--- src/rtl/mem_port_arb.sv ---
// Memory-port arbiter: serialises NCH requesters onto one registered memory port with
// MEMRDY wait handshake, fixed-priority or round-robin grant, and an optional bus timeout.
module mem_port_arb #(
   parameter int unsigned NCH     = 4,
   parameter int unsigned ADDR_W  = 32,
   parameter int unsigned DATA_W  = 16,
   parameter int unsigned ARB_RR  = 0,
   parameter int unsigned TMO_CYC = 64
) (
   input  logic                    CLK,
   input  logic                    RST_N,
   input  logic [NCH-1:0]          req,
   input  logic [NCH-1:0]          we,
   input  logic [NCH*ADDR_W-1:0]   req_addr,
   input  logic [NCH*DATA_W-1:0]   req_wdata,
   output logic [NCH-1:0]          done,
   output logic [DATA_W-1:0]       rdata,
   output logic                    err,
   output logic                    err_sticky,
   output logic [$clog2(NCH)-1:0]  err_ch,
   output logic                    busy,
   output logic [ADDR_W-1:0]       addr,
   output logic [DATA_W-1:0]       memDat,
   output logic                    memWrite,
   input  logic [DATA_W-1:0]       MEMD,
   input  logic                    MEMRDY
);

   localparam int unsigned CH_W  = $clog2(NCH);
   localparam int unsigned CNT_W = (TMO_CYC > 0) ? $clog2(TMO_CYC + 1) : 1;

   typedef enum logic [1:0] {StIdle, StWait, StDone} state_e;

   state_e              state_q, state_d;
   logic [CH_W-1:0]     gnt_q, gnt_d, rr_ptr_q, rr_ptr_d, win;
   logic [CH_W:0]       idx;
   logic                found, tmo_hit;
   logic [ADDR_W-1:0]   sel_addr, addr_q, addr_d;
   logic [DATA_W-1:0]   sel_wdata, mem_dat_q, mem_dat_d, rdata_q, rdata_d;
   logic [NCH-1:0]      done_q, done_d;
   logic                err_q, err_d, err_sticky_q, err_sticky_d, busy_q, busy_d;
   logic                mem_write_q, mem_write_d;
   logic [CH_W-1:0]     err_ch_q, err_ch_d;

   // Search starts at the round-robin pointer, or at channel 0 in fixed-priority mode.
   always_comb begin
      win   = '0;
      found = 1'b0;
      idx   = '0;
      for (int unsigned i = 0; i < NCH; i++) begin
         if (ARB_RR != 0) begin
            idx = {1'b0, rr_ptr_q} + (CH_W+1)'(i);
            if (idx >= (CH_W+1)'(NCH)) idx = idx - (CH_W+1)'(NCH);
         end else begin
            idx = (CH_W+1)'(i);
         end
         if (!found && req[idx[CH_W-1:0]]) begin
            found = 1'b1;
            win   = idx[CH_W-1:0];
         end
      end
   end

   always_comb begin
      sel_addr  = '0;
      sel_wdata = '0;
      for (int unsigned i = 0; i < NCH; i++) begin
         if (win == CH_W'(i)) begin
            sel_addr  = req_addr[i*ADDR_W +: ADDR_W];
            sel_wdata = req_wdata[i*DATA_W +: DATA_W];
         end
      end
   end

   if (TMO_CYC > 0) begin : g_tmo
      logic [CNT_W-1:0] cnt_q;
      always_ff @(posedge CLK or negedge RST_N) begin
         if (!RST_N) begin
            cnt_q <= '0;
         end else if (state_q != StWait) begin
            cnt_q <= '0;
         end else if (!MEMRDY && cnt_q != '1) begin
            cnt_q <= cnt_q + 1'b1;
         end
      end
      assign tmo_hit = (state_q == StWait) && !MEMRDY && (cnt_q == CNT_W'(TMO_CYC - 1));
   end else begin : g_no_tmo
      assign tmo_hit = 1'b0;
   end

   always_comb begin
      state_d      = state_q;
      gnt_d        = gnt_q;
      rr_ptr_d     = rr_ptr_q;
      addr_d       = addr_q;
      mem_dat_d    = mem_dat_q;
      mem_write_d  = mem_write_q;
      rdata_d      = rdata_q;
      done_d       = '0;
      err_d        = 1'b0;
      err_sticky_d = err_sticky_q;
      err_ch_d     = err_ch_q;
      busy_d       = busy_q;
      case (state_q)
         StIdle: begin
            if (|req) begin
               gnt_d       = win;
               rr_ptr_d    = (win == CH_W'(NCH - 1)) ? '0 : win + 1'b1;
               addr_d      = sel_addr;
               mem_dat_d   = sel_wdata;
               mem_write_d = we[win];
               busy_d      = 1'b1;
               state_d     = StWait;
            end else begin
               addr_d      = '0;
               mem_dat_d   = '0;
               mem_write_d = 1'b0;
            end
         end
         StWait: begin
            if (MEMRDY) begin
               rdata_d        = MEMD;
               done_d[gnt_q]  = 1'b1;
               mem_write_d    = 1'b0;
               state_d        = StDone;
            end else if (tmo_hit) begin
               rdata_d        = '0;
               done_d[gnt_q]  = 1'b1;
               err_d          = 1'b1;
               err_sticky_d   = 1'b1;
               err_ch_d       = gnt_q;
               mem_write_d    = 1'b0;
               state_d        = StDone;
            end
         end
         StDone: begin
            addr_d  = '0;
            busy_d  = 1'b0;
            state_d = StIdle;
         end
         default: state_d = StIdle;
      endcase
   end

   always_ff @(posedge CLK or negedge RST_N) begin
      if (!RST_N) begin
         state_q      <= StIdle;
         gnt_q        <= '0;
         rr_ptr_q     <= '0;
         addr_q       <= '0;
         mem_dat_q    <= '0;
         mem_write_q  <= 1'b0;
         rdata_q      <= '0;
         done_q       <= '0;
         err_q        <= 1'b0;
         err_sticky_q <= 1'b0;
         err_ch_q     <= '0;
         busy_q       <= 1'b0;
      end else begin
         state_q      <= state_d;
         gnt_q        <= gnt_d;
         rr_ptr_q     <= rr_ptr_d;
         addr_q       <= addr_d;
         mem_dat_q    <= mem_dat_d;
         mem_write_q  <= mem_write_d;
         rdata_q      <= rdata_d;
         done_q       <= done_d;
         err_q        <= err_d;
         err_sticky_q <= err_sticky_d;
         err_ch_q     <= err_ch_d;
         busy_q       <= busy_d;
      end
   end

   assign done       = done_q;
   assign rdata      = rdata_q;
   assign err        = err_q;
   assign err_sticky = err_sticky_q;
   assign err_ch     = err_ch_q;
   assign busy       = busy_q;
   assign addr       = addr_q;
   assign memDat     = mem_dat_q;
   assign memWrite   = mem_write_q;

endmodule

--- config.mk ---
export PLATFORM = asap7
export DESIGN_NAME = mem_port_arb
export DESIGN_NICKNAME = d
export VERILOG_FILES = /design/src/rtl/mem_port_arb.sv
export SDC_FILE = /design/constraint.sdc
export NUM_CORES = 1
export LEC_CHECK = 0
export BUFFER_PORTS_ARGS = -buffer_cell BUFx2_ASAP7_75t_R
export CORE_ASPECT_RATIO = 1.4
export CORE_MARGIN = 1.5
export CORE_UTILIZATION = 44
export CORNER = WC
export CTS_CLUSTER_SIZE = 14
export DETAILED_ROUTE_END_ITERATION = 10
export GPL_ROUTABILITY_DRIVEN = 0
export PLACE_DENSITY = 0.76
export SYNTH_ARGS = -nofsm -noshare
export SYNTH_HDL_FRONTEND = slang
export SYNTH_SLANG_ARGS = --single-unit
export TNS_END_PERCENT = 20
--- constraint.sdc ---
# times in ps, capacitances in fF
create_clock -name CLK -period 370 [get_ports CLK]
set_input_delay 37 -clock CLK [delete_from_list [all_inputs] [get_ports CLK]]
set_output_delay 37 -clock CLK [all_outputs]
set_load 5 [all_outputs]
==> results.py, run 1 <==
metrics = {
    "status": {
        "status": "finished clean",
    },
    "sta": {
        "setup_ws_ps": 7.42,
        "slew_viol_final": 0,
        "worstMarginPinSlew_ps": 139,
        "hold_viol_final": 0,
        "min_period_ps": 363,
        "worst_clock_skew_ps": 5.75,
        "max_freq_mhz": 2760,
        "slew_headroom": 0.564,
        "setup_viol": 0,
        "finalCritPeriodShare": 0.980,
        "tns_ps": 0,
        "holdWs_ps": 4.20,
    },
    "logic_synthesis": {
        "avgSynthCellArea_um2": 0.128,
        "yosys_register_bits": 85,
        "synthTopCellsByArea": "DFFASRHQNx1 40%, BUFx2 8.4%, AND3x1 8.1%",
        "post_synth_num_cell_types": 33,
        "yosysTopAreaCellShare": 0.402,
        "ys_warn_count": 1,
        "yosys.area.top_type": "DFFASRHQNx1",
        "yosys-top-cells-count": "92 x BUFx2, 86 x INVx1, 85 x DFFASRHQNx1, 74 x AND3x1, 49 x AO32x1",
        "synth.most_common_cell": "BUFx2",
        "async_reset_ff_frac": 1.00,
        "postSynthCellCount": 628,
        "synth_ff_type": "DFFASRHQNx1",
        "synth.yosys.seq_area_share": 0.402,
        "syn_area_um2": 80.1,
    },
    "drt": {
        "drt_wl_total_mm": 2.57,
        "wl_per_cell_um": 2.33,
        "route.vias.total": 7484,
        "wl_m3_mm": 1.21,
        "first_pass_iters": 4,
        "route.m4.wl_um": 345,
        "routed_via_density": 6.80,
        "drc_errors": 0,
        "drtIter0Drc": 194,
        "ant_nets": 0,
        "wl_m2_um": 723,
    },
    "power": {
        "p_leak_nw": 1060,
        "p_total_mw": 1.10,
        "power_density_nw_per_um2": 10200,
        "ir_drop_mv": 2.76,
    },
    "critical_path": {
        "critPathArrivalTime_ps": 433,
        "end_kind": "register",
        "cp_max_fo": 5,
        "cpMaxStageDelayCell": "DFFASRHQNx1",
        "r2r_cells": 5,
        "ff2ff_setup_slack_ps": 7,
        "max_stage_delay_ps": 110,
        "timing.rr.start": "g_tmo.cnt_q[2]",
        "start_kind": "register",
        "criticalPathCategory": "reg2reg",
        "crit_path_cell_trace": "OR4x1, BUFx2, OR3x1, NAND2x1, AND3x1",
        "reg2reg_to": "g_tmo.cnt_q[5]",
        "cp.required_ps": 440,
    },
    "run": {
        "cap_violations": 0,
    },
    "cts": {
        "cts_buffers": 9,
        "clk_pin_slew_ps": 42,
        "cts_root_buf": "BUFx4",
        "clk-insertion-delay-late_ps": 93,
        "clock-sinks": 85,
        "htreeDepth": 3,
        "cts_buffer_depth": 2,
        "postCtsSetupRepairBufs": 0,
        "cts_tree": "done",
    },
    "die": {
        "io_pins": 293,
        "die_area_um2": 273,
        "rows": 58,
        "start_util": 0.449,
        "die_w_um": 14.4,
        "die_h_um": 19.0,
        "coreArea_um2": 178,
    },
    "finish": {
        "area_delta_synth_final_pct": 34.4,
        "drive_gt1_frac": 0.513,
        "antenna_cells": 0,
        "fin_nets": 1200,
    },
    "place": {
        "post-dp-hpwl_mm": 1.95,
        "pre_cts_ws_ps": 10.6,
        "port_buffers": 292,
    },
    "global_routing": {
        "grt_pass1_wl_mm": 3.81,
        "overflow": 0,
        "grt_max_degree": 37,
        "grt_pass1_vias": 7298,
        "grt_util_all_layers": 0.110,
    },
    "worst_hold_path": {
        "min_path_cells": 3,
        "worstHoldEndpoint": "addr[20]",
        "hp-start": "req_addr[116]",
        "hp-class": "in2reg",
    },
}
## metrics by stage
step | cells | cell area (um2) | util
finish | 1101 | 108 | 0.604
global placement | 1038 | 102 | 0.574
floorplan | 712 | 83.8 | -
CTS | 1089 | 107 | 0.598
detailed placement | 1038 | 102 | 0.574
global route | 1101 | 108 | 0.604
## state kept, by name, indices dropped and copies added (netlist names)
signal and cells:
err_ch 2, err_sticky 1, g_tmo.cnt_q 7, rdata 16, memWrite 1, busy 1
state_q 2, err 1, gnt_q 2, done 4, memDat 16, addr 32
## repair_timing
| item | CTS | global route |
|---|---|---|
| hold endpoints to repair | 53 | 12 |
| setup endpoints to repair | 0 | 15 |
| hold buffers | 36 | 12 |
## cells in the final DEF, fill, tap and decap left out, drive strengths merged, types with 2 or more instances in the layout
cell type    n
TIEHI       85
AO21        19
NOR2         3
AO222       16
AND4         2
OA211       17
BUF        387
OR4         36
OAI21        4
DFFASRHQN   85
OR3          7
AND2         4
NOR3         2
OA21        37
INV         90
AOI211       2
OR2         35
AND3        75
AO32        49
NAND2       26
## power by group
part / internal, mW / total (mW) / leakage (nW) / switching [mW]
clock network: 0.0586 / 0.133 / 28.4 / 0.0744
logic: 0.250 / 0.606 / 840 / 0.354
registers: 0.321 / 0.361 / 193 / 0.0400
total: 0.630 / 1.10 / 1060 / 0.469
## worst max-delay path, delay by kind of cell, from the launching register on
| kind | cells | cell delay, ps |
|---|---|---|
| buffers and inverters | 1 | 44 |
| DFF | 1 | 110 |
| and+or+nand+nor | 4 | 184 |
## cells by family (layout without fill, tap and decap cells)
kind of cell    count (synthesis)  count (layout)  share of synthesized area
compound gates                146             146                      0.212
xor+xnor                        1               1                    0.00200
other cells                     1              85                   0.000546
simple gates                  191             191                      0.219
flops                          85              85                      0.402
buf+inv                       204             477                      0.164
## worst max-delay path by stage
stage | endpoint | slack (ps) | startpoint
2_1_floorplan | done[0] | -16 | g_tmo.cnt_q[3]
3_3_place_gp | g_tmo.cnt_q[5] | 12 | g_tmo.cnt_q[2]
3_5_place_dp | g_tmo.cnt_q[5] | 11 | g_tmo.cnt_q[2]
4_1_cts | err_sticky | 9 | g_tmo.cnt_q[4]
5_1_grt | err_sticky | -0.1 | g_tmo.cnt_q[4]
6_report | g_tmo.cnt_q[5] | 7 | g_tmo.cnt_q[2]
## area by class of cell
type / instances / area (um2)
clock buffers: 13 / 1.47
clock inverters: 2 / 0.190
fillers: 1035 / 70.7
inverters: 88 / 3.89
multi-input cells: 338 / 34.8
flip-flops and latches: 85 / 32.2
well taps: 116 / 3.38
tie cells: 85 / 3.72
repair buffers: 374 / 28.1
## layer usage
layer,part of all wire,vias to the layer above,GRT usage
M5,0.11,0,0.0740
M3,0.47,669,0.221
M4,0.13,243,0.0561
M6,0,0,0
M7,0,-,0
M1,-,2777,-
M2,0.28,3795,0.195
Power figures use the tool's default switching activity.
==> inputs of run 2 (changes only) <==
--- a/config.mk
+++ b/config.mk
@@ -5,15 +5,16 @@
 export SDC_FILE = /design/constraint.sdc
 export NUM_CORES = 1
 export LEC_CHECK = 0
+export ABC_AREA = 1
 export BUFFER_PORTS_ARGS = -buffer_cell BUFx2_ASAP7_75t_R
 export CORE_ASPECT_RATIO = 1.4
 export CORE_MARGIN = 1.5
-export CORE_UTILIZATION = 44
+export CORE_UTILIZATION = 45
 export CORNER = WC
 export CTS_CLUSTER_SIZE = 14
 export DETAILED_ROUTE_END_ITERATION = 10
 export GPL_ROUTABILITY_DRIVEN = 0
-export PLACE_DENSITY = 0.76
+export PLACE_DENSITY = 0.75
 export SYNTH_ARGS = -nofsm -noshare
 export SYNTH_HDL_FRONTEND = slang
 export SYNTH_SLANG_ARGS = --single-unit
==> run 2 against run 1 <==
- clock power is 9% lower
- area after synthesis is 14% higher
- largest power group unchanged
- power is 13% higher
- highest routed layer unchanged
==> results.py, run 2 <==
metrics = {
    "status": {
        "status": "finished clean",
    },
    "logic_synthesis": {
        "post_synth_num_cell_types": 26,
        "syn_area_um2": 91.0,
        "synth.most_common_cell": "INVx1",
        "postSynthCellCount": 736,
        "avgSynthCellArea_um2": 0.124,
        "yosys.area.top_type": "DFFASRHQNx1",
        "synth.yosys.seq_area_share": 0.354,
        "synth_ff_type": "DFFASRHQNx1",
        "ys_warn_count": 1,
        "yosys-top-cells-count": "152 x INVx1, 129 x AND3x1, 127 x OAI21x1, 85 x DFFASRHQNx1, 49 x NAND2x1",
        "yosysTopAreaCellShare": 0.354,
        "yosys_register_bits": 85,
        "async_reset_ff_frac": 1.00,
        "synthTopCellsByArea": "DFFASRHQNx1 35%, OAI21x1 16%, AND3x1 12%",
    },
    "critical_path": {
        "cp_max_fo": 16,
        "critPathArrivalTime_ps": 428,
        "end_kind": "register",
        "cp.required_ps": 437,
        "start_kind": "register",
        "criticalPathCategory": "reg2reg",
    },
    "global_routing": {
        "grt_util_all_layers": 0.114,
        "overflow": 0,
        "grt_max_degree": 33,
        "grt_pass1_vias": 8774,
        "grt_pass1_wl_mm": 4.34,
    },
    "cts": {
        "cts_buffer_depth": 2,
        "htreeDepth": 3,
        "clk_pin_slew_ps": 41,
        "cts_tree": "done",
        "clock-sinks": 85,
        "cts_root_buf": "BUFx4",
        "cts_buffers": 9,
        "clk-insertion-delay-late_ps": 97,
    },
    "drt": {
        "first_pass_iters": 4,
        "route.m4.wl_um": 320,
        "wl_per_cell_um": 1.97,
        "drc_errors": 0,
        "wl_m2_um": 855,
        "drtIter0Drc": 131,
        "wl_m3_mm": 1.35,
        "routed_via_density": 6.19,
        "top_layer": "M5",
        "drt_wl_total_mm": 2.83,
        "route.vias.total": 8880,
        "ant_nets": 0,
    },
    "die": {
        "die_area_um2": 298,
        "coreArea_um2": 197,
        "die_h_um": 19.8,
        "start_util": 0.461,
        "die_w_um": 15.0,
        "rows": 61,
        "io_pins": 293,
    },
    "sta": {
        "rsz0062_at_grt": "yes",
        "slew_viol_final": 0,
        "finalCritPeriodShare": 0.976,
        "min_period_ps": 361,
        "hold_viol_final": 0,
        "setup_ws_ps": 9.06,
        "setup_viol": 0,
        "tns_ps": 0,
        "max_freq_mhz": 2770,
        "worst_clock_skew_ps": 7.37,
        "slew_headroom": 0.416,
        "worstMarginPinSlew_ps": 187,
    },
    "place": {
        "port_buffers": 292,
        "placed_cells": 1231,
        "placed_area_um2": 120,
        "pre_cts_ws_ps": -7.16,
        "post-dp-hpwl_mm": 2.12,
    },
    "finish": {
        "layout_commonest_cell": "BUFx2",
        "drive_gt1_frac": 0.434,
        "final_util": 0.686,
        "largest_reg_flops": 32,
        "area_delta_synth_final_pct": 48.9,
        "layout.cells.non_filler": 1435,
        "fin_nets": 1529,
        "final_area_um2": 136,
        "antenna_cells": 0,
        "mostFrequentLayoutCells": "501 x BUFx2, 152 x INVx1, 129 x AND3x1",
    },
    "worst_hold_path": {
        "hp-class": "in2reg",
    },
    "power": {
        "power_density_nw_per_um2": 9150,
        "ir_drop_mv": 3.77,
        "p_leak_nw": 1400,
    },
    "run": {
        "cap_violations": 0,
    },
}
## run 2: cell count changes after synthesis, sizes merged, moves of 47 or more
cell	before	now
BUF	116	48
AND3	75	129
NOR3	2	49
OAI21	4	127
AO32	49	0
INV	88	156
## run 2: critical path, stage by stage (launching register included)
cell	delay [ps]
DFFASRHQNx1	108
NOR2x2	33
NAND2x2	36
NOR3x2	33
AOI21x1	38
BUFx6f	43
AO21x2	34
## run 2: timing repair
action / 4_1_cts / 5_1_grt
pin swaps: 0 / 0
endpoints found under the hold margin: 91 / 0
setup buffers: 0 / 2
gates resized for setup: 1 / 7
hold buffers: 187 / 0
gates cloned: 0 / 1
endpoints found under the setup margin: 16 / 44
## run 2: cell type report
cell class	instances	area (um2)
Fill cell	1026	61.9
Multi-Input combinational cell	446	47.8
Timing Repair Buffer	527	39.9
Sequential cell	85	32.2
Inverter	156	6.90
Tie cell	85	3.72
Tap cell	122	3.56
Clock buffer	11	1.20
Clock inverter	3	0.262
## run 2: routing by layer
layer  vias to the layer above  GRT usage
M1                        3424          -
M4                         205     0.0421
M6                           0          0
M2                        4581      0.216
M7                           -          0
M5                           0     0.0724
M3                         670      0.231
## run 2: path summary, 6_finish.rpt
path                           startpoint              to  slack [ps]  cells after the start
setup / recovery           g_tmo.cnt_q[1]        rdata[9]           9                      6
hold / removal                    MEMD[3]        rdata[3]          13                      4
setup reg to reg           g_tmo.cnt_q[1]        rdata[9]           9                      6
hold reg to reg                err_sticky      err_sticky          84                      1
max in group asynchronous           RST_N       memDat[7]         261                      4
min in group asynchronous           RST_N  g_tmo.cnt_q[1]          23                      4
## run 2: stage by stage
stage | hold slack [ps] | power [mW]
2_1_floorplan | 8.75 | 0.896
3_3_place_gp | 62.4 | 1.08
3_5_place_dp | 62.5 | 1.09
4_1_cts | 7.03 | 1.24
5_1_grt | 2.45 | 1.29
6_report | 12.5 | 1.24
## run 2: kinds of logic (layout without fill, tap and decap cells)
logic type / Yosys count / in the layout / synth area share
compound gates: 176 / 176 / 0.217
xor+xnor: 2 / 2 / 0.00352
buf+inv: 204 / 697 / 0.121
flops: 85 / 85 / 0.354
other cells: 1 / 85 / 0.000481
simple gates: 268 / 268 / 0.303
## run 2: power by group
group / leakage [nW] / switching [mW] / internal [mW] / total (mW)
logic: 1190 / 0.475 / 0.290 / 0.765
clock network: 24.3 / 0.0724 / 0.0486 / 0.121
registers: 187 / 0.0385 / 0.314 / 0.353
==> inputs of run 3 (changes only) <==
--- a/config.mk
+++ b/config.mk
@@ -7,7 +7,7 @@
 export LEC_CHECK = 0
 export ABC_AREA = 1
 export BUFFER_PORTS_ARGS = -buffer_cell BUFx2_ASAP7_75t_R
-export CORE_ASPECT_RATIO = 1.4
+export CORE_ASPECT_RATIO = 0.6
 export CORE_MARGIN = 1.5
 export CORE_UTILIZATION = 45
 export CORNER = WC
==> run 3 against run 2 <==
- die area rose by 0.53%
- register-to-register slack better by 4 ps
- sequential share of layout area up 0.22 points
- setup slack better by 4.2 ps
- combinational power rose by 1%
- clock power is 5% higher
==> results.py, run 3 (synthesized netlist as in run 2, its figures left out) <==
metrics = {
    "critical_path": {
        "start_kind": "register",
        "end_kind": "register",
        "r2r_cells": 7,
        "cp.required_ps": 439,
        "cp_max_fo": 14,
        "ff2ff_setup_slack_ps": 13,
        "criticalPathCategory": "reg2reg",
        "critPathArrivalTime_ps": 425,
        "reg2reg_to": "addr[21]",
        "timing.rr.start": "state_q[0]",
    },
    "worst_hold_path": {
        "min_path_cells": 5,
        "worstHoldEndpoint": "memWrite",
        "hp-class": "in2reg",
        "hp-start": "we[3]",
    },
    "power": {
        "p_leak_nw": 1400,
        "power_density_nw_per_um2": 9330,
        "ir_drop_mv": 4.32,
        "p_total_mw": 1.25,
    },
    "finish": {
        "layout_commonest_cell": "BUFx2",
        "antenna_cells": 0,
        "final_area_um2": 134,
        "largest_reg_flops": 32,
        "fin_nets": 1529,
        "area_delta_synth_final_pct": 47.5,
        "nFillCells": 1098,
        "drive_gt1_frac": 0.435,
        "mostFrequentLayoutCells": "504 x BUFx2, 152 x INVx1, 129 x AND3x1",
        "final_util": 0.679,
    },
    "drt": {
        "route.vias.total": 8877,
        "drc_errors": 0,
        "drtIter0Drc": 152,
        "wl_per_cell_um": 2.01,
        "first_pass_iters": 3,
        "routed_via_density": 6.37,
        "ant_nets": 0,
        "drt_wl_total_mm": 2.81,
    },
    "sta": {
        "slew_viol_final": 0,
        "worstMarginPinSlew_ps": 206,
        "rsz0062_at_grt": "no",
        "holdWs_ps": 2.90,
        "worst_clock_skew_ps": 6.97,
        "min_period_ps": 357,
        "setup_viol": 0,
        "finalCritPeriodShare": 0.964,
        "max_freq_mhz": 2800,
        "hold_viol_final": 0,
        "slew_headroom": 0.357,
    },
    "global_routing": {
        "overflow": 0,
        "grt_pass1_vias": 8514,
        "grt_util_all_layers": 0.113,
        "grt_max_degree": 35,
        "grt_pass1_wl_mm": 4.35,
    },
    "die": {
        "die_area_um2": 299,
        "io_pins": 293,
        "die_w_um": 21.4,
        "coreArea_um2": 198,
        "start_util": 0.460,
        "rows": 40,
        "die_h_um": 14.0,
    },
    "place": {
        "port_buffers": 292,
        "post-dp-hpwl_mm": 2.16,
        "placed_area_um2": 118,
    },
    "cts": {
        "cts_buffer_depth": 2,
        "clock-sinks": 85,
        "clk_pin_slew_ps": 39,
        "cts_buffers": 9,
        "htreeDepth": 3,
        "clk-insertion-delay-late_ps": 95,
        "cts_root_buf": "BUFx4",
        "cts_tree": "done",
    },
    "run": {
        "cap_violations": 0,
    },
    "status": {
        "status": "finished clean",
    },
}
## run 3: cell types whose count changed in the layout (fill, tap and decap cells not counted), sizes merged
cell,previous run,this run
BUF,538,539
## run 3: worst max-delay path: stages, from the launching register on
cell and delay, ps:
DFFASRHQNx1 107, AND2x4 40, INVx1 18, NOR2x1 37, BUFx10 51, BUFx2 34, OAI21x1 18, OAI21x1 21
## run 3: routing by layer
metal	vias to the layer above	routed length (um)	share of wire	global-route usage
M1	3425	-	-	-
M2	4525	950	0.34	0.246
M3	748	1210	0.43	0.205
M4	179	451	0.16	0.0636
M5	0	192	0.068	0.0437
M6	0	0	0	0
M7	-	0	0	0
## run 3: how the worst max path moves through the flow
stage / cells after the start / end / startpoint / slack [ps]
2_1_floorplan: 6 / rdata[10] / g_tmo.cnt_q[1] / -23
6_report: 7 / addr[21] / state_q[0] / 13
5_1_grt: 7 / addr[21] / state_q[0] / 0.1
4_1_cts: 7 / addr[23] / state_q[0] / 3
3_5_place_dp: 7 / gnt_q[0] / req[0] / 16
3_3_place_gp: 5 / rdata[2] / state_q[0] / 19
## run 3: timing repair
item / 4_1_cts / 5_1_grt
setup buffers: 0 / 11
setup endpoints to repair: 0 / 17
gates resized for setup: 0 / 4
hold buffers: 179 / 4
endpoints found under the hold margin: 96 / 3
## run 3: stage by stage
step                std cells  TNS [ps]  setup slack, ps
floorplan                 820      -261            -22.6
global placement         1185         0             19.2
detailed placement       1185         0             15.7
CTS                      1379         0             2.85
global route             1394         0            0.146
finish                   1394         0             13.3
## run 3: power by group
group | switching, mW | total, mW | internal, mW
clock network | 0.0722 | 0.127 | 0.0551
registers | 0.0374 | 0.352 | 0.314
logic | 0.475 | 0.773 | 0.297
## run 3: cell type report
type | count | area [um2] | share of cell area
Tie cell | 85 | 3.72 | 0.0277
Sequential cell | 85 | 32.2 | 0.240
Timing Repair Buffer | 527 | 39.7 | 0.296
Clock inverter | 3 | 0.233 | 0.00174
Inverter | 156 | 6.90 | 0.0514
Tap cell | 80 | 2.33 | 0.0174
Multi-Input combinational cell | 446 | 47.8 | 0.356
Clock buffer | 12 | 1.37 | 0.0102
